**src/rtl/seq_rx_image_pack_pkg.sv**
```systemverilog
// rtl/seq_rx_image_pack_pkg.sv - shared states and default parameters for the image packer
package parser_pkg;

    typedef enum logic [1:0] {
        ST_IDLE   = 2'd0,
        ST_ACCEPT = 2'd1,
        ST_WRITE  = 2'd2,
        ST_DONE   = 2'd3
    } state_t;

    localparam int DEF_NUM_CH       = 3;
    localparam int DEF_PIX_W        = 8;
    localparam int DEF_PIX_PER_WORD = 4;
    localparam int DEF_ADDR_W       = 14;
    localparam int DEF_DIM_W        = 8;

endpackage

```
**src/rtl/seq_rx_image_pack_if.sv**
```systemverilog
// rtl/seq_rx_image_pack_if.sv - pixel stream in and SRAM write bus out of the image packer
interface seq_rx_image_pack_if #(
    parameter int NUM_CH       = parser_pkg::DEF_NUM_CH,
    parameter int PIX_W        = parser_pkg::DEF_PIX_W,
    parameter int PIX_PER_WORD = parser_pkg::DEF_PIX_PER_WORD,
    parameter int ADDR_W       = parser_pkg::DEF_ADDR_W
) ();

    logic                                   pix_valid;
    logic                                   pix_ready;
    logic [NUM_CH*PIX_W-1:0]                pix_data;
    logic                                   wr_en;
    logic [ADDR_W-1:0]                      wr_addr;
    logic [NUM_CH*PIX_W*PIX_PER_WORD-1:0]   wr_data;

    modport slave (
        input  pix_valid,
        input  pix_data,
        output pix_ready,
        output wr_en,
        output wr_addr,
        output wr_data
    );

    modport master (
        output pix_valid,
        output pix_data,
        input  pix_ready,
        input  wr_en,
        input  wr_addr,
        input  wr_data
    );

endinterface

```
**src/rtl/seq_rx_image_pack_lane.sv**
```systemverilog
// rtl/seq_rx_image_pack_lane.sv - one colour plane's slot buffer; slot order set by SEQ_RX_PACK_LSB_FIRST_EN
module seq_pack_lane
    import parser_pkg::*;
#(
    parameter int PIX_W        = DEF_PIX_W,
    parameter int PIX_PER_WORD = DEF_PIX_PER_WORD,
    parameter int SLOT_W       = 2
) (
    input  logic                          clk,
    input  logic                          rst,
    input  logic                          clr,
    input  logic                          load,
    input  logic [SLOT_W-1:0]             slot,
    input  logic [PIX_W-1:0]              din,
    output logic [PIX_W*PIX_PER_WORD-1:0] word
);

    logic [PIX_PER_WORD-1:0][PIX_W-1:0] buf_q;

    always_ff @(posedge clk) begin
        if (rst || clr) begin
            buf_q <= '0;
        end else if (load) begin
            buf_q[slot] <= din;
        end
    end

    // Unfilled slots stay zero because the buffer is cleared after every write.
    always_comb begin
        word = '0;
        for (int k = 0; k < PIX_PER_WORD; k++) begin
`ifdef SEQ_RX_PACK_LSB_FIRST_EN
            word[k*PIX_W +: PIX_W] = buf_q[k];
`else
            word[(PIX_PER_WORD-1-k)*PIX_W +: PIX_W] = buf_q[k];
`endif
        end
    end

endmodule

```
**src/rtl/seq_rx_image_pack.sv**
```systemverilog
// rtl/seq_rx_image_pack.sv - packs a pixel stream into per-plane SRAM words; slot order via SEQ_RX_PACK_LSB_FIRST_EN
module seq_rx_image_pack
    import parser_pkg::*;
#(
    parameter int NUM_CH       = DEF_NUM_CH,
    parameter int PIX_W        = DEF_PIX_W,
    parameter int PIX_PER_WORD = DEF_PIX_PER_WORD,
    parameter int ADDR_W       = DEF_ADDR_W,
    parameter int DIM_W        = DEF_DIM_W
) (
    input  logic                 clk,
    input  logic                 rst,
    input  logic [DIM_W-1:0]     cfg_width,
    input  logic [DIM_W-1:0]     cfg_height,
    input  logic [ADDR_W-1:0]    cfg_base_addr,
    input  logic                 start,
    input  logic                 abort,
    output logic                 busy,
    output logic                 done,
    output logic [2*DIM_W-1:0]   pix_cnt,
    seq_rx_image_pack_if.slave   bus
);

    localparam int SLOT_W = (PIX_PER_WORD > 1) ? $clog2(PIX_PER_WORD) : 1;
    localparam int WORD_W = PIX_W * PIX_PER_WORD;
    localparam int CNT_W  = 2 * DIM_W;

    state_t                         state_q, state_d;
    logic [SLOT_W-1:0]              slot_q;
    logic [ADDR_W-1:0]              word_idx_q;
    logic [ADDR_W-1:0]              base_q;
    logic [CNT_W-1:0]               total_q;
    logic [CNT_W-1:0]               pix_cnt_q;
    logic [CNT_W-1:0]               total_in;
    logic                           start_ok;
    logic                           accept;
    logic                           last_pix;
    logic                           in_write;
    logic                           buf_clr;
    logic [NUM_CH-1:0][WORD_W-1:0]  lane_word;

    assign total_in  = CNT_W'(cfg_width) * CNT_W'(cfg_height);
    assign start_ok  = (state_q == ST_IDLE) && start;
    // Abort wins over acceptance, so ready is withdrawn in the abort cycle.
    assign bus.pix_ready = (state_q == ST_ACCEPT) && !abort;
    assign accept    = bus.pix_ready && bus.pix_valid;
    assign last_pix  = (slot_q == SLOT_W'(PIX_PER_WORD - 1)) ||
                       ((pix_cnt_q + CNT_W'(1)) == total_q);
    assign in_write  = (state_q == ST_WRITE) && !abort;
    assign buf_clr   = start_ok || (state_q == ST_WRITE);

    always_comb begin
        state_d = state_q;
        case (state_q)
            ST_IDLE: begin
                if (start) begin
                    state_d = (total_in != '0) ? ST_ACCEPT : ST_DONE;
                end
            end
            ST_ACCEPT: begin
                if (abort) begin
                    state_d = ST_IDLE;
                end else if (accept && last_pix) begin
                    state_d = ST_WRITE;
                end
            end
            ST_WRITE: begin
                if (abort) begin
                    state_d = ST_IDLE;
                end else if (pix_cnt_q == total_q) begin
                    state_d = ST_DONE;
                end else begin
                    state_d = ST_ACCEPT;
                end
            end
            ST_DONE: state_d = ST_IDLE;
            default: state_d = ST_IDLE;
        endcase
    end

    always_ff @(posedge clk) begin
        if (rst) begin
            state_q    <= ST_IDLE;
            slot_q     <= '0;
            word_idx_q <= '0;
            pix_cnt_q  <= '0;
            total_q    <= '0;
            base_q     <= '0;
        end else begin
            state_q <= state_d;
            if (start_ok) begin
                total_q    <= total_in;
                base_q     <= cfg_base_addr;
                slot_q     <= '0;
                word_idx_q <= '0;
                pix_cnt_q  <= '0;
            end else if (accept) begin
                slot_q    <= slot_q + SLOT_W'(1);
                pix_cnt_q <= pix_cnt_q + CNT_W'(1);
            end else if (in_write) begin
                slot_q     <= '0;
                word_idx_q <= word_idx_q + ADDR_W'(1);
            end
        end
    end

    for (genvar c = 0; c < NUM_CH; c++) begin : g_lane
        seq_pack_lane #(
            .PIX_W        (PIX_W),
            .PIX_PER_WORD (PIX_PER_WORD),
            .SLOT_W       (SLOT_W)
        ) u_lane (
            .clk  (clk),
            .rst  (rst),
            .clr  (buf_clr),
            .load (accept),
            .slot (slot_q),
            .din  (bus.pix_data[c*PIX_W +: PIX_W]),
            .word (lane_word[c])
        );
    end

    // Address arithmetic wraps naturally at ADDR_W bits.
    always_comb begin
        bus.wr_en   = in_write;
        bus.wr_addr = '0;
        bus.wr_data = '0;
        if (in_write) begin
            bus.wr_addr = base_q + word_idx_q;
            bus.wr_data = lane_word;
        end
    end

    assign busy    = (state_q == ST_ACCEPT) || (state_q == ST_WRITE);
    assign done    = (state_q == ST_DONE);
    assign pix_cnt = pix_cnt_q;

endmodule

```
**src/flat_wrapper.sv**
```systemverilog
// flat-port wrapper written by rule: the top's interface ports become plain ports
module seq_rx_image_pack_flat import parser_pkg::*;
#(
    parameter int NUM_CH       = DEF_NUM_CH,
    parameter int PIX_W        = DEF_PIX_W,
    parameter int PIX_PER_WORD = DEF_PIX_PER_WORD,
    parameter int ADDR_W       = DEF_ADDR_W,
    parameter int DIM_W        = DEF_DIM_W
)
  (clk, rst, cfg_width, cfg_height, cfg_base_addr, start, abort, busy, done, pix_cnt, bus_pix_valid, bus_pix_data, bus_pix_ready, bus_wr_en, bus_wr_addr, bus_wr_data);
  seq_rx_image_pack_if #(.NUM_CH(NUM_CH), .PIX_W(PIX_W), .PIX_PER_WORD(PIX_PER_WORD), .ADDR_W(ADDR_W)) bus_i ();
  input  logic clk;
  input  logic rst;
  input  logic [DIM_W-1:0] cfg_width;
  input  logic [DIM_W-1:0] cfg_height;
  input  logic [ADDR_W-1:0] cfg_base_addr;
  input  logic start;
  input  logic abort;
  output logic busy;
  output logic done;
  output logic [2*DIM_W-1:0] pix_cnt;
  input wire logic [$bits(bus_i.pix_valid)-1:0] bus_pix_valid;
  input wire logic [$bits(bus_i.pix_data)-1:0] bus_pix_data;
  output wire logic [$bits(bus_i.pix_ready)-1:0] bus_pix_ready;
  output wire logic [$bits(bus_i.wr_en)-1:0] bus_wr_en;
  output wire logic [$bits(bus_i.wr_addr)-1:0] bus_wr_addr;
  output wire logic [$bits(bus_i.wr_data)-1:0] bus_wr_data;
  assign bus_i.pix_valid = bus_pix_valid;
  assign bus_i.pix_data = bus_pix_data;
  assign bus_pix_ready = bus_i.pix_ready;
  assign bus_wr_en = bus_i.wr_en;
  assign bus_wr_addr = bus_i.wr_addr;
  assign bus_wr_data = bus_i.wr_data;
  seq_rx_image_pack #(.NUM_CH(NUM_CH), .PIX_W(PIX_W), .PIX_PER_WORD(PIX_PER_WORD), .ADDR_W(ADDR_W), .DIM_W(DIM_W)) u_core (.clk(clk), .rst(rst), .cfg_width(cfg_width), .cfg_height(cfg_height), .cfg_base_addr(cfg_base_addr), .start(start), .abort(abort), .busy(busy), .done(done), .pix_cnt(pix_cnt), .bus(bus_i));
endmodule
```
**config.mk**
```make
export PLATFORM = asap7
export DESIGN_NAME = seq_rx_image_pack_flat
export DESIGN_NICKNAME = d
export VERILOG_FILES = /design/src/rtl/seq_rx_image_pack_pkg.sv /design/src/rtl/seq_rx_image_pack_if.sv /design/src/rtl/seq_rx_image_pack_lane.sv /design/src/rtl/seq_rx_image_pack.sv /design/src/flat_wrapper.sv
export SDC_FILE = /design/constraint.sdc
export NUM_CORES = 1
export LEC_CHECK = 0
export BUFFER_PORTS_ARGS = -buffer_cell BUFx2_ASAP7_75t_R
export CAP_MARGIN = 20
export CORE_MARGIN = 2.5
export CORE_UTILIZATION = 30
export CORNER = BC
export CTS_CLUSTER_SIZE = 40
export DETAILED_ROUTE_END_ITERATION = 10
export GPL_TIMING_DRIVEN = 0
export SLEW_MARGIN = 20
export SYNTH_ARGS = -nofsm -noshare
export SYNTH_HDL_FRONTEND = slang
export SYNTH_HIERARCHICAL = 1
export SYNTH_MINIMUM_KEEP_SIZE = 0
export SYNTH_SLANG_ARGS = --single-unit
export TNS_END_PERCENT = 30
```
**constraint.sdc**
```tcl
# times in ps, capacitances in fF
create_clock -name clk -period 570 [get_ports clk]
set_input_delay 114 -clock clk [delete_from_list [all_inputs] [get_ports clk]]
set_output_delay 114 -clock clk [all_outputs]
set_load 3 [all_outputs]
```
**asap7_excerpts/config.mk**
```make
# From asap7/config.mk (excerpt)
# The design's config.mk overrides what is set with ?=.
export DONT_USE_CELLS          = *x1p*_ASAP7* *xp*_ASAP7*
export DONT_USE_CELLS          += SDF* ICG*
export IO_PLACER_H             ?= M4
export IO_PLACER_V             ?= M5
export PLACE_DENSITY ?= 0.60
export MIN_ROUTING_LAYER       ?= M2
export MIN_CLK_ROUTING_LAYER   ?= M4
export MAX_ROUTING_LAYER       ?= M7
```
**asap7_excerpts/tech.lef**
```lef
# From asap7/lef/asap7_tech_1x_201209.lef (excerpt)
LAYER M2
  TYPE ROUTING ;
  DIRECTION HORIZONTAL ;
  WIDTH 0.018 ;
  PITCH 0.045 0.036 ;
END M2
LAYER M3
  TYPE ROUTING ;
  DIRECTION VERTICAL ;
  PITCH 0.036 ;
  WIDTH 0.018 ;
END M3
LAYER M4
  TYPE ROUTING ;
  DIRECTION HORIZONTAL ;
  PITCH 0.048 ;
  WIDTH 0.024 ;
END M4
LAYER M5
  TYPE ROUTING ;
  DIRECTION VERTICAL ;
  PITCH 0.048 ;
  WIDTH 0.024 ;
END M5
LAYER M6
  TYPE ROUTING ;
  DIRECTION HORIZONTAL ;
  PITCH 0.064 ;
  WIDTH 0.032 ;
END M6
LAYER M7
  TYPE ROUTING ;
  DIRECTION VERTICAL ;
  PITCH 0.064 ;
  WIDTH 0.032 ;
  TYPE ROUTING ;
  DIRECTION VERTICAL ;
END M7
# From asap7/lef/asap7sc7p5t_28_R_1x_220121a.lef (excerpt)
SITE asap7sc7p5t
  CLASS CORE ;
  SIZE 0.054 BY 0.270 ;
END asap7sc7p5t
```
**asap7_excerpts/setRC.tcl**
```tcl
# From asap7/setRC.tcl (excerpt)
# kohm/um and fF/um, for estimates until the routed wires are extracted.
set_layer_rc -layer M2 -resistance 4.62311E-02 -capacitance 1.84542E-01
set_layer_rc -layer M3 -resistance 3.63251E-02 -capacitance 1.53955E-01
set_layer_rc -layer M4 -resistance 2.03083E-02 -capacitance 1.89434E-01
set_layer_rc -layer M5 -resistance 1.93005E-02 -capacitance 1.71593E-01
set_layer_rc -layer M6 -resistance 1.18619E-02 -capacitance 1.76146E-01
set_layer_rc -layer M7 -resistance 1.25311E-02 -capacitance 1.47030E-01
set_wire_rc -signal -resistance 3.23151E-02 -capacitance 1.73323E-01
set_wire_rc -clock -resistance 5.13971E-02 -capacitance 1.44549E-01
```
**asap7_excerpts/cells.lib**
```liberty
/* An excerpt, not the whole library; the values are those that the flow read. Cells: for some kinds
   of gate, the type with the most instances after synthesis (run 1). Some cells of the worst setup
   path after layout (run 1) are included. Some of that path's arcs have their delay table, with
   only the index points near the path's slews and loads. Where several tables fit an arc's edges,
   the slowest sets its delay; tables that set no delay on this path are left out. The other tables
   are samples, cut to their first index points. Units and nominal conditions, the same in each
   file, are given once. Other cells, attributes and tables are omitted. */
/* asap7/lib/NLDM/asap7sc7p5t_INVBUF_RVT_FF_nldm_220122.lib.gz */
library (asap7sc7p5t_INVBUF_RVT_FF_nldm_211120) {
  delay_model : table_lookup;
  capacitive_load_unit (1,ff);
  leakage_power_unit : "1pW";
  time_unit : "1ps";
  voltage_unit : "1V";
  input_threshold_pct_fall : 50;
  input_threshold_pct_rise : 50;
  nom_temperature : 0;
  nom_voltage : 0.77;
  output_threshold_pct_fall : 50;
  output_threshold_pct_rise : 50;
  slew_lower_threshold_pct_fall : 10;
  slew_lower_threshold_pct_rise : 10;
  slew_upper_threshold_pct_fall : 90;
  slew_upper_threshold_pct_rise : 90;
  operating_conditions (PVT_0P77V_0C) {
    process : 1;
    temperature : 0;
    voltage : 0.77;
  }
  lu_table_template (delay_template_7x7_x1) {
    variable_1 : input_net_transition;
    variable_2 : total_output_net_capacitance;
  }
  cell (BUFx6f_ASAP7_75t_R) {
    area : 0.1458;
    pin (Y) {
      direction : output;
      function : "A";
      max_capacitance : 184.32;
      timing () {
        related_pin : "A";
        timing_sense : positive_unate;
        timing_type : combinational;
        cell_rise (delay_template_7x7_x1) {
          index_1 ("5, 10");
          index_2 ("2.88, 5.76");
          values ( \
            "11.1796, 12.8783", \
            "12.7552, 14.4453" \
          );
        }
      }
    }
    pin (A) {
      direction : input;
      capacitance : 1.33316;
    }
  }
  cell (INVx1_ASAP7_75t_R) {
    area : 0.04374;
    leakage_power () {
      value : 32.6162;
    }
    pin (Y) {
      direction : output;
      function : "!A";
      max_capacitance : 46.08;
      timing () {
        related_pin : "A";
        timing_sense : negative_unate;
        timing_type : combinational;
        cell_fall (delay_template_7x7_x1) {
          index_1 ("10, 20, 40");
          index_2 ("1.44, 2.88, 5.76");
          values ( \
            "7.93671, 11.3697, 17.9746", \
            "10.1602, 14.3589, 21.2492", \
            "13.0167, 18.6943, 27.2499" \
          );
        }
      }
    }
    pin (A) {
      direction : input;
      capacitance : 0.683716;
    }
  }
}
/* asap7/lib/NLDM/asap7sc7p5t_OA_RVT_FF_nldm_211120.lib.gz */
library (asap7sc7p5t_OA_RVT_FF_nldm_211120) {
  cell (OA211x2_ASAP7_75t_R) {
    area : 0.11664;
    leakage_power () {
      value : 109.87;
    }
    pin (Y) {
      direction : output;
      function : "(A1 * B * C) + (A2 * B * C)";
      max_capacitance : 92.16;
    }
    pin (A1) {
      direction : input;
      capacitance : 0.541166;
    }
    pin (A2) {
      direction : input;
      capacitance : 0.570419;
    }
    pin (B) {
      direction : input;
      capacitance : 0.437017;
    }
    pin (C) {
      direction : input;
      capacitance : 0.447261;
    }
  }
}
/* asap7/lib/NLDM/asap7sc7p5t_SIMPLE_RVT_FF_nldm_211120.lib.gz */
library (asap7sc7p5t_SIMPLE_RVT_FF_nldm_250407) {
  lu_table_template (delay_template_7x7) {
    variable_1 : input_net_transition;
    variable_2 : total_output_net_capacitance;
  }
  cell (AND2x2_ASAP7_75t_R) {
    area : 0.08748;
    cell_leakage_power : 91.3895;
    leakage_power () {
      value : 91.3895;
    }
    pin (Y) {
      direction : output;
      function : "(A * B)";
      max_capacitance : 92.16;
    }
    pin (A) {
      direction : input;
      capacitance : 0.565527;
    }
    pin (B) {
      direction : input;
      capacitance : 0.577011;
    }
  }
  cell (FAx1_ASAP7_75t_R) {
    area : 0.20412;
    pin (CON) {
      direction : output;
      function : "(!A * !B) + (!A * !CI) + (!B * !CI)";
      max_capacitance : 46.08;
      timing () {
        related_pin : "CI";
        timing_sense : negative_unate;
        timing_type : combinational;
        when : "(!A * B)";
        cell_rise (delay_template_7x7) {
          index_1 ("5, 10, 20, 40");
          index_2 ("0.72, 1.44, 2.88");
          values ( \
            "13.4748, 17.357, 24.9282", \
            "14.9002, 18.8075, 26.4331", \
            "17.9819, 21.8717, 29.5052", \
            "23.0376, 27.7676, 35.8551" \
          );
        }
      }
    }
    pin (SN) {
      direction : output;
      function : "(A * B * !CI) + (A * !B * CI) + (!A * B * CI) + (!A * !B * !CI)";
      max_capacitance : 46.08;
    }
    pin (A) {
      direction : input;
      capacitance : 2.04328;
    }
    pin (B) {
      direction : input;
      capacitance : 2.24198;
    }
    pin (CI) {
      direction : input;
      capacitance : 1.65129;
    }
  }
  cell (OR2x2_ASAP7_75t_R) {
    area : 0.08748;
    pin (Y) {
      direction : output;
      function : "(A) + (B)";
      max_capacitance : 92.16;
      timing () {
        related_pin : "B";
        timing_sense : positive_unate;
        timing_type : combinational;
        cell_fall (delay_template_7x7) {
          index_1 ("10, 20");
          index_2 ("1.44, 2.88");
          values ( \
            "17.7157, 20.1673", \
            "20.7449, 23.1828" \
          );
        }
      }
    }
    pin (A) {
      direction : input;
      capacitance : 0.574119;
    }
    pin (B) {
      direction : input;
      capacitance : 0.572042;
    }
  }
}
/* asap7/lib/NLDM/asap7sc7p5t_SEQ_RVT_FF_nldm_220123.lib */
library (asap7sc7p5t_SEQ_RVT_FF_nldm_220123) {
  power_lut_template (passive_power_template_7x1) {
    variable_1 : input_transition_time;
  }
  cell (DFFHQNx1_ASAP7_75t_R) {
    area : 0.2916;
    leakage_power () {
      value : 150.698;
    }
    pin (QN) {
      direction : output;
      function : "IQN";
      max_capacitance : 46.08;
    }
    pin (CLK) {
      direction : input;
      capacitance : 0.52201;
      internal_power () {
        when : "(!D * !QN)";
        fall_power (passive_power_template_7x1) {
          index_1 ("5, 10");
          values ( \
            "0.729938, 0.724046" \
          );
        }
      }
    }
    pin (D) {
      direction : input;
      capacitance : 0.62135;
    }
    ff (IQN,IQNN) {
      clocked_on : "CLK";
      next_state : "!D";
    }
  }
}
```
Use of the excerpt's cells after synthesis (run 1)
{"cell_type": "INVx1", "n": 204, "area_um2": 8.923}
{"cell_type": "AND2x2", "n": 174, "area_um2": 15.222}
{"cell_type": "DFFHQNx1", "n": 160, "area_um2": 46.656}
{"cell_type": "OA211x2", "n": 100, "area_um2": 11.664}
{"cell_type": "FAx1", "n": 41, "area_um2": 8.369}
{"cell_type": "OR2x2", "n": 19, "area_um2": 1.662}
{"cell_type": "BUFx6f", "n": 12, "area_um2": 1.750}
{"cell_type": "types not in the excerpt (39)", "n": 519, "area_um2": 57.664}
{"cell_type": "total", "n": 1229, "area_um2": 151.909}

Slew, load and delay along the final worst setup path (run 1)
With extracted wires. A load is pins plus wire; the timer also models wire resistance, so a delay can differ from the table's value at that load.
{"block": "layout_path_start", "kind": "reg2out", "launch_clock_arrival_ps": 60.6}
{"cell_type": "DFFHQNx2", "arc": "CLK->QN", "edges": "rise->fall", "input_wire_delay_ps": 0.0, "in_slew_ps": 10.2, "output_load_fF": 2.04, "cell_delay_ps": 43.1}
{"cell_type": "OR2x2", "arc": "B->Y", "edges": "fall->fall", "input_wire_delay_ps": 0.3, "in_slew_ps": 18.2, "output_load_fF": 1.70, "cell_delay_ps": 20.6}
{"cell_type": "FAx1", "arc": "CI->CON", "edges": "fall->rise", "input_wire_delay_ps": 0.1, "in_slew_ps": 8.9, "output_load_fF": 0.73, "cell_delay_ps": 14.6}
{"cell_type": "INVx1", "arc": "A->Y", "edges": "rise->fall", "input_wire_delay_ps": 0.0, "in_slew_ps": 27.9, "output_load_fF": 1.71, "cell_delay_ps": 12.1}
{"cell_type": "FAx1", "arc": "CI->CON", "edges": "fall->rise", "input_wire_delay_ps": 0.1, "in_slew_ps": 15.2, "output_load_fF": 2.11, "cell_delay_ps": 23.9}
{"cell_type": "FAx1", "arc": "A->CON", "edges": "rise->fall", "input_wire_delay_ps": 0.2, "in_slew_ps": 42.8, "output_load_fF": 2.18, "cell_delay_ps": 24.2}
{"cell_type": "FAx1", "arc": "A->CON", "edges": "fall->rise", "input_wire_delay_ps": 0.1, "in_slew_ps": 33.6, "output_load_fF": 2.09, "cell_delay_ps": 28.1}
{"cell_type": "FAx1", "arc": "A->CON", "edges": "rise->fall", "input_wire_delay_ps": 0.1, "in_slew_ps": 42.4, "output_load_fF": 1.49, "cell_delay_ps": 21.0}
{"cell_type": "INVx1", "arc": "A->Y", "edges": "fall->rise", "input_wire_delay_ps": 0.1, "in_slew_ps": 28.0, "output_load_fF": 2.19, "cell_delay_ps": 15.7}
{"cell_type": "FAx1", "arc": "A->CON", "edges": "rise->fall", "input_wire_delay_ps": 0.2, "in_slew_ps": 20.1, "output_load_fF": 2.20, "cell_delay_ps": 20.5}
{"cell_type": "MAJx2", "arc": "B->Y", "edges": "fall->fall", "input_wire_delay_ps": 0.2, "in_slew_ps": 31.3, "output_load_fF": 1.43, "cell_delay_ps": 27.8}
{"cell_type": "MAJx2", "arc": "C->Y", "edges": "fall->fall", "input_wire_delay_ps": 0.2, "in_slew_ps": 9.6, "output_load_fF": 2.17, "cell_delay_ps": 21.9}
{"cell_type": "MAJx2", "arc": "C->Y", "edges": "fall->fall", "input_wire_delay_ps": 0.3, "in_slew_ps": 11.6, "output_load_fF": 1.50, "cell_delay_ps": 21.2}
{"cell_type": "MAJx2", "arc": "C->Y", "edges": "fall->fall", "input_wire_delay_ps": 0.3, "in_slew_ps": 9.7, "output_load_fF": 2.47, "cell_delay_ps": 22.4}
{"cell_type": "MAJx2", "arc": "C->Y", "edges": "fall->fall", "input_wire_delay_ps": 0.3, "in_slew_ps": 12.4, "output_load_fF": 1.25, "cell_delay_ps": 21.1}
{"cell_type": "MAJx2", "arc": "C->Y", "edges": "fall->fall", "input_wire_delay_ps": 0.1, "in_slew_ps": 8.9, "output_load_fF": 0.96, "cell_delay_ps": 19.7}
{"cell_type": "XNOR2x2", "arc": "B->Y", "edges": "fall->rise", "input_wire_delay_ps": 0.1, "in_slew_ps": 7.7, "output_load_fF": 1.54, "cell_delay_ps": 21.1}
{"cell_type": "AND2x4", "arc": "B->Y", "edges": "rise->rise", "input_wire_delay_ps": 0.3, "in_slew_ps": 9.2, "output_load_fF": 1.45, "cell_delay_ps": 14.0}
{"cell_type": "BUFx6f", "arc": "A->Y", "edges": "rise->rise", "input_wire_delay_ps": 0.1, "in_slew_ps": 6.5, "output_load_fF": 3.41, "cell_delay_ps": 11.8}
{"block": "layout_capture", "t_arrival_ps": 469.0, "t_required_ps": 456.0, "setup_slack_ps": -13.0}

==> impl_metrics.sql, run 1 <==
INSERT INTO impl_metrics (metric_group, metric, value, unit) VALUES
('outcome', 'outcome', 'finished, violations left', ''),
('outcome', 'violations', 'setup timing', ''),
('critical_path', 'critPathCaptureType', 'output pin', ''),
('placed_design', 'numPortBuffers', '180', ''),
('sta', 'timing.slew.headroom', '0.637', ''),
('synthesis', 'synth_xor_xnor_area_share', '0.0888', ''),
('synthesis', 'synth_simple_gate_area_share', '0.277', ''),
('drt', 'wire_per_inst', '2.34', 'um'),
('global_route', 'grt_overflow', '0', ''),
('synthesis', 'seq_area_frac_synth', '0.307', ''),
('cts', 'hold_buffers', '0', ''),
('global_route', 'grt_pass1_vias', '10272', ''),
('min_path', 'hold_path.class', 'flop to flop', ''),
('placed_design', 'gp_congestion', '0.519', ''),
('critical_path', 'reg2reg_depth', '11', ''),
('die', 'io_pins', '189', ''),
('sta', 'fin_worst_skew', '5.48', 'ps'),
('synthesis', 'post_synth_instance_area', '152', 'sq um'),
('cts', 'clockRootBuffer', 'BUFx8_ASAP7_75t_R', ''),
('cts', 'clk_latency', '62', 'ps'),
('layout', 'fillerInstances', '2357', ''),
('critical_path', 'highest_fanout_seen_on_the_critical_path', '2', ''),
('sta', 'worst_slew_pin_slew', '116', 'ps'),
('sta', 'achievable_clock_frequency', '1.72', 'GHz'),
('die', 'fp-row-count', '82', ''),
('sta', 'rsz0062_at_grt', 'yes', ''),
('synthesis', 'netlist_instances', '1229', ''),
('critical_path', 'crit_arrival', '469', 'ps'),
('synthesis', 'synthAdderAreaFrac', '0.0724', ''),
('die', 'start_util', '0.305', ''),
('synthesis', 'synth-compound-area-share', '0.150', ''),
('drt', 'detail_route.vias_per_cell', '6.88', ''),
('die', 'die_w', '27.5', 'um'),
('critical_path', 'critPathKind', 'flop to output pin', ''),
('power', 'switching_share', '0.302', ''),
('synthesis', 'yosys_register_bits', '160', ''),
('power', 'cellLeakagePower', '0.128', 'uW'),
('synthesis', 'synth_comb_area_leader', 'simple AND/OR/NAND/NOR gates', ''),
('placed_design', 'place_inst', '1575', ''),
('critical_path', 'cp_num_buf_inv', '3', ''),
('drt', 'wirelength', '3770', 'um'),
('layout', 'instances_no_fill', '1611', ''),
('die', 'die_y', '27.5', 'um'),
('sta', 'pins_over_slew_limit', '0', ''),
('layout', 'syn_to_final_growth', '17.5', '%'),
('layout', 'antenna_cells_inserted', '0', ''),
('sta', 'setup_viol', '1', ''),
('power', 'pwr-share-seq', '0.318', ''),
('cts', 'clockBufferDepth', '2', ''),
('placed_design', 'detailed_place_hpwl', '3090', 'um'),
('sta', 'final_critical_path_setup_slack', '-13.0', 'ps'),
('power', 'share_comb_of_total_power', '0.323', ''),
('placed_design', 'placed_area', '171', 'sq um'),
('cts', 'tritoncts', 'built', ''),
('power', 'p_clk_frac', '0.359', ''),
('drt', 'dr_vias', '11090', ''),
('drt', 'postRouteAntennaNets', '0', ''),
('die', 'core-area', '497', 'sq um'),
('critical_path', 'cp.depth', '18', ''),
('min_path', 'hold_path_cell_cnt', '1', ''),
('global_route', 'grt_start_max_net_pins', '17', ''),
('layout', 'multiInputGateArea', '89.6', 'sq um'),
('flow_run', 'max-cap-violations', '0', ''),
('cts', 'clkSinkCount', '160', ''),
('synthesis', 'synth_warnings', '36', ''),
('critical_path', 'cpLargestDelayFamily', 'adder cells', ''),
('power', 'switchingPower', '451', 'uW'),
('cts', 'clkTransAtPathRegs', '13', 'ps'),
('synthesis', 'syn_area_per_cell', '0.124', 'sq um'),
('power', 'vdd.ir_drop.worst', '0.00299', 'V'),
('sta', 'timing.final.crit_period', '583', 'ps');
==> layout by cell type, fill, tap and decap left out, types with 4 or more instances in the layout <==
master	n
AND2x2_ASAP7_75t_R	170
AND2x4_ASAP7_75t_R	5
AND3x1_ASAP7_75t_R	44
AND4x1_ASAP7_75t_R	8
AND5x1_ASAP7_75t_R	6
AO21x1_ASAP7_75t_R	24
AO22x1_ASAP7_75t_R	17
BUFx16f_ASAP7_75t_R	16
BUFx2_ASAP7_75t_R	223
BUFx3_ASAP7_75t_R	12
BUFx6f_ASAP7_75t_R	16
DFFHQNx1_ASAP7_75t_R	159
FAx1_ASAP7_75t_R	41
INVx1_ASAP7_75t_R	204
INVx3_ASAP7_75t_R	6
INVx5_ASAP7_75t_R	4
MAJx2_ASAP7_75t_R	20
NAND2x1_ASAP7_75t_R	59
NOR2x1_ASAP7_75t_R	28
OA211x2_ASAP7_75t_R	100
OA21x2_ASAP7_75t_R	12
OAI21x1_ASAP7_75t_R	6
OAI22x1_ASAP7_75t_R	14
OR2x2_ASAP7_75t_R	19
OR3x1_ASAP7_75t_R	49
OR4x1_ASAP7_75t_R	54
OR5x1_ASAP7_75t_R	4
XNOR2x2_ASAP7_75t_R	50
XOR2x2_ASAP7_75t_R	33
==> timing repair <==
action	CTS	global route
endpoints found under the setup margin	1	3
setup buffers	4	0
gates cloned	0	0
pin swaps	6	0
gates resized for setup	4	2
==> cells by family (layout without fill, tap and decap cells) <==
group | count (synthesis) | count (layout)
compound gates | 191 | 191
xor+xnor | 84 | 84
fa+ha+maj | 61 | 61
buf+inv | 278 | 496
flops | 160 | 160
simple gates | 455 | 455
==> per-stage QoR <==
| stage | setup TNS [ps] | power (uW) | utilization |
|---|---|---|---|
| after global placement | -69.3 | 968 | 0.342 |
| after global routing | -44.3 | 1540 | 0.359 |
| after detailed placement | -70.5 | 971 | 0.343 |
| after CTS | -17.1 | 1500 | 0.359 |
| final | -13.0 | 1490 | 0.359 |
| after floorplan | 0 | 918 | - |
==> layer usage <==
layer  wire [um]  up-vias  global-route usage
M4           349      128              0.0218
M3          1720      604               0.112
M7             0        -                   0
M6             0        0                   0
M1             -     4361                   -
M5           191        0              0.0222
M2          1510     5997               0.132
==> power by group through the flow <==
| stage | registers (uW) | logic (uW) | clock network, uW |
|---|---|---|---|
| global route | 476 | 505 | 557 |
| detailed placement | 488 | 483 | 0 |
| finish | 475 | 482 | 537 |
| floorplan | 485 | 433 | 0 |
| CTS | 475 | 484 | 544 |
| global placement | 488 | 481 | 0 |
==> worst reg2reg max path, delay by kind of cell (launching register included) <==
| family | cells | stage delay, ps |
|---|---|---|
| and+or+nand+nor | 7 | 202 |
| DFF | 1 | 38 |
| xor gates and xnor gates | 1 | 25 |
| buffers and inverters | 3 | 39 |
==> cell type report <==
class / count / area share
well taps: 164 / 0.0268
inverters: 211 / 0.0534
clock inverters: 9 / 0.00474
repair buffers: 186 / 0.0783
flip-flops and latches: 160 / 0.262
multi-input cells: 791 / 0.502
clock buffers: 23 / 0.0365
plain buffers: 67 / 0.0368
==> synthesized netlist by cell type (all sizes together) <==
cell type,n,share of area
INV,211,0.063
AND2,175,0.10
DFFHQN,160,0.31
OA211,100,0.077
BUF,67,0.042
NAND2,62,0.037
OR4,54,0.036
XNOR2,51,0.054
OR3,50,0.029
AND3,44,0.025
FA,41,0.055
XOR2,33,0.035
NOR2,28,0.016
AO21,24,0.014
MAJ,20,0.017
OR2,19,0.011
AO22,17,0.015
OAI22,14,0.013
OA21,12,0.0081
AND4,8,0.0054
AND5,6,0.0046
OAI21,6,0.0046
NAND3,4,0.0068
OR5,4,0.0031
AOI21,3,0.0023
OA22,3,0.0029
AO221,2,0.0019
AO32,2,0.0015
AOI22,2,0.0019
OA31,2,0.0029
AO211,1,0.0015
AOI221,1,0.0013
NOR3,1,0.0011
OA221,1,0.0015
OA222,1,0.0012
==> worst paths after layout <==
| kind | start | end | slack [ps] |
|---|---|---|---|
| worst max-delay path | u_core/word_idx_q[0] | bus_wr_addr[13] | -13 |
| worst min-delay path | u_core/total_q[15] | u_core/total_q[15] | 38 |
| worst max register to register | u_core/state_q[0] | u_core/word_idx_q[13] | 257 |
| worst min register to register | u_core/total_q[15] | u_core/total_q[15] | 38 |
==> sequential cells by signal, summed over array words and instances (netlist names) <==
signal / cells
u_core/state_q: 2
u_core/base_q: 14
u_core/total_q: 16
u_core/pix_cnt: 16
u_core/g_lane.u_lane/word: 96
u_core/slot_q: 2
u_core/word_idx_q: 14
Note: power is estimated with default switching activity, not from simulation.
==> run 2: changes to the inputs <==
--- a/config.mk
+++ b/config.mk
@@ -7,12 +7,15 @@
 export LEC_CHECK = 0
 export BUFFER_PORTS_ARGS = -buffer_cell BUFx2_ASAP7_75t_R
 export CAP_MARGIN = 20
+export CELL_PAD_IN_SITES_DETAIL_PLACEMENT = 0
+export CELL_PAD_IN_SITES_GLOBAL_PLACEMENT = 1
 export CORE_MARGIN = 2.5
 export CORE_UTILIZATION = 30
 export CORNER = BC
 export CTS_CLUSTER_SIZE = 40
 export DETAILED_ROUTE_END_ITERATION = 10
 export GPL_TIMING_DRIVEN = 0
+export PLACE_DENSITY_LB_ADDON = 0.1
 export SLEW_MARGIN = 20
 export SYNTH_ARGS = -nofsm -noshare
 export SYNTH_HDL_FRONTEND = slang
==> constraint.sdc (replaced) <==
# times in ps, capacitances in fF
create_clock -name clk -period 570 [get_ports clk]
set_input_delay 114 -clock clk [delete_from_list [all_inputs] [get_ports clk]]
set_output_delay 114 -clock clk [all_outputs]
set_load 0.5 [all_outputs]
==> run 2 against run 1 <==
Net effect: the run still ends with setup timing unresolved; via count shrank 1.9%; worst setup slack gained 0.68 ps; clock power grew 2%; critical path depth is the same; sequential power is essentially flat.
==> impl_metrics.sql, run 2 (synthesis results as in run 1) <==
INSERT INTO impl_metrics (metric_group, metric, value, unit) VALUES
('outcome', 'outcome', 'finished, violations left', ''),
('outcome', 'violations', 'setup timing', ''),
('cts', 'cts-htree-levels', '4', ''),
('sta', 'worst_slew_pin_slew', '117', 'ps'),
('placed_design', 'numPortBuffers', '180', ''),
('sta', 'achievable_clock_frequency', '1.72', 'GHz'),
('die', 'start_util', '0.305', ''),
('power', 'p_clk_frac', '0.363', ''),
('min_path', 'hold_path_end', 'u_core/total_q[10]', ''),
('placed_design', 'placed_area', '171', 'sq um'),
('critical_path', 'worstPathRequired', '456', 'ps'),
('drt', 'postRouteAntennaNets', '0', ''),
('placed_design', 'detailed_place_hpwl', '3240', 'um'),
('cts', 'clkSinkCount', '160', ''),
('drt', 'drt-initial-drc-count', '219', ''),
('die', 'die_y', '27.5', 'um'),
('sta', 'setup_viol', '1', ''),
('placed_design', 'gp_congestion', '0.532', ''),
('drt', 'dr_vias', '10879', ''),
('sta', 'final_cycle_share', '1.02', ''),
('layout', 'fillerInstances', '2533', ''),
('power', 'power_density', '8440', 'nW/um^2'),
('layout', 'instances_no_fill', '1610', ''),
('layout', 'post_route_cells_drive_above_1_share', '0.495', ''),
('cts', 'clockRootBuffer', 'BUFx8_ASAP7_75t_R', ''),
('critical_path', 'highest_fanout_seen_on_the_critical_path', '2', ''),
('min_path', 'holdCritStartpoint', 'u_core/total_q[10]', ''),
('flow_run', 'max-cap-violations', '0', ''),
('cts', 'clockBufferDepth', '2', ''),
('power', 'internal-power', '1060', 'uW'),
('critical_path', 'cells_traversed_along_the_worst_timing_path', 'OR2x2 > FAx1 > INVx1 > FAx1 > FAx1 > FAx1 > FAx1 > INVx1 > FAx1 > MAJx2 > MAJx2 > MAJx2 > MAJx2 > MAJx2 > MAJx2 > XNOR2x2 > AND2x2 > BUFx3', ''),
('power', 'switchingPower', '446', 'uW'),
('layout', 'finish.utilization', '0.359', ''),
('power', 'cellLeakagePower', '0.128', 'uW'),
('global_route', 'global_route_usage_sum', '0.0641', ''),
('sta', 'hold_viol', '0', ''),
('power', 'pwr-share-seq', '0.315', ''),
('critical_path', 'worst_r2r_endpoint', 'u_core/g_lane[2].u_lane/word[12]', ''),
('critical_path', 'setup.worst_path.start_class', 'flop', ''),
('critical_path', 'critPathKind', 'flop to output pin', ''),
('cts', 'clk_latency', '63', 'ps'),
('critical_path', 'reg2reg_depth', '11', ''),
('power', 'vdd.ir_drop.worst', '0.00250', 'V'),
('layout', 'largest_register_ffs', '96', ''),
('power', 'share_comb_of_total_power', '0.322', ''),
('layout', 'design_area', '178', 'sq um'),
('drt', 'wire_per_inst', '2.49', 'um'),
('die', 'core-area', '497', 'sq um'),
('sta', 'pins_over_slew_limit', '0', ''),
('layout', 'antenna_cells_inserted', '0', ''),
('die', 'io_pins', '189', ''),
('global_route', 'grt_first_pass_wirelength', '6040', 'um'),
('die', 'die_w', '27.5', 'um'),
('power', 'switching_share', '0.296', ''),
('sta', 'timing.final.crit_period', '582', 'ps'),
('layout', 'final_cell_mix', 'BUFx2_ASAP7_75t_R, INVx1_ASAP7_75t_R, AND2x2_ASAP7_75t_R, DFFHQNx1_ASAP7_75t_R, OA211x2_ASAP7_75t_R', ''),
('die', 'dieArea', '756', 'sq um'),
('min_path', 'hold_path_cell_cnt', '1', ''),
('cts', 'clkTransAtPathRegs', '11', 'ps'),
('die', 'fp-row-count', '82', ''),
('global_route', 'grt_pass1_vias', '10284', ''),
('critical_path', 'crit_arrival', '468', 'ps'),
('critical_path', 'max_stage_delay', '43', 'ps'),
('power', 'power.total', '1510', 'uW'),
('sta', 'timing.slew.headroom', '0.636', ''),
('drt', 'wirelength', '4010', 'um'),
('drt', 'drt-pass1-iter-count', '4', ''),
('drt', 'detail_route.vias_per_cell', '6.76', ''),
('sta', 'rsz0062_at_grt', 'yes', ''),
('critical_path', 'ff2ff_setup_slack', '254', 'ps'),
('min_path', 'hold_path.class', 'flop to flop', ''),
('layout', 'syn_to_final_growth', '17.4', '%'),
('placed_design', 'place_inst', '1575', ''),
('cts', 'tritoncts', 'built', ''),
('critical_path', 'crit-reg2reg-launch', 'u_core/state_q[1]', ''),
('layout', 'fin_nets', '1534', ''),
('sta', 'fin_worst_skew', '7.19', 'ps'),
('critical_path', 'timing.critical_path.from', 'u_core/word_idx_q[0]', ''),
('global_route', 'grt_overflow', '0', ''),
('critical_path', 'critical-path-slowest-cell', 'DFFHQNx2_ASAP7_75t_R', ''),
('drt', 'drc', '0', ''),
('cts', 'cts_made_buffers', '17', ''),
('global_route', 'grt_start_max_net_pins', '17', ''),
('sta', 'final_critical_path_setup_slack', '-12.3', 'ps'),
('critical_path', 'critPathCaptureType', 'output pin', ''),
('layout', 'layout_commonest_cell', 'BUFx2_ASAP7_75t_R', '');
run 2: changes by cell type in the layout (fill, tap and decap cells not counted), sizes merged:
cell / previous run / this run
INV: 220 / 215
BUF: 276 / 280
run 2: worst max-delay path: cells and delay by family (launching register included):
| kind | cells | cell delay (ps) |
|---|---|---|
| and+or+nand+nor | 2 | 34 |
| DFF | 1 | 43 |
| buffers and inverters | 3 | 40 |
| xor gates and xnor gates | 1 | 20 |
| adders and majority gates | 12 | 266 |
run 2: worst max path at each step:
stage | to | slack, ps | cells after the start
finish | bus_wr_addr[13] | -12 | 18
global route | bus_wr_addr[13] | -33 | 18
CTS | bus_wr_addr[13] | -20 | 18
detailed placement | u_core/state_q[1] | -57 | 19
global placement | u_core/state_q[1] | -57 | 19
floorplan | u_core/state_q[1] | 0.7 | 18
run 2: final cells by class:
class,instances,area [sq um],area share
multi-input cells,791,89.5,0.502
flip-flops and latches,160,46.7,0.262
repair buffers,186,13.9,0.0779
inverters,211,9.54,0.0534
clock buffers,27,7.06,0.0396
plain buffers,67,6.56,0.0368
well taps,164,4.78,0.0268
clock inverters,4,0.394,0.00221
run 2: layer usage:
metal | up-vias | global-route usage | wire, um
M6 | 0 | 0 | 0
M4 | 138 | 0.0287 | 300
M5 | 2 | 0.0233 | 187
M3 | 408 | 0.118 | 1790
M1 | 4363 | - | -
M2 | 5968 | 0.145 | 1730
M7 | - | 0 | 0
run 2: power groups by stage:
stage | Sequential [uW] | Combinational (uW) | Clock, uW
after global routing | 476 | 510 | 571
after CTS | 475 | 490 | 557
after floorplan | 485 | 431 | 0
after global placement | 488 | 488 | 0
final | 475 | 484 | 547
after detailed placement | 488 | 488 | 0
run 2: stage by stage:
step	setup TNS [ps]	hold slack [ps]	setup WS [ps]
after floorplan	0	35.7	0.674
after global placement	-84.9	37.3	-56.9
after detailed placement	-86.6	36.9	-57.4
after CTS	-19.8	37.6	-19.8
after global routing	-52.8	38.9	-32.6
final	-12.3	37.7	-12.3
run 2: timing repair:
| item | CTS | global route |
|---|---|---|
| setup buffers | 4 | 0 |
| endpoints found under the hold margin | 0 | 0 |
| cloned | 0 | 0 |
| pin swaps | 4 | 0 |
| gates resized for setup | 2 | 0 |
| endpoints found under the setup margin | 1 | 3 |
| hold buffers | 0 | 0 |
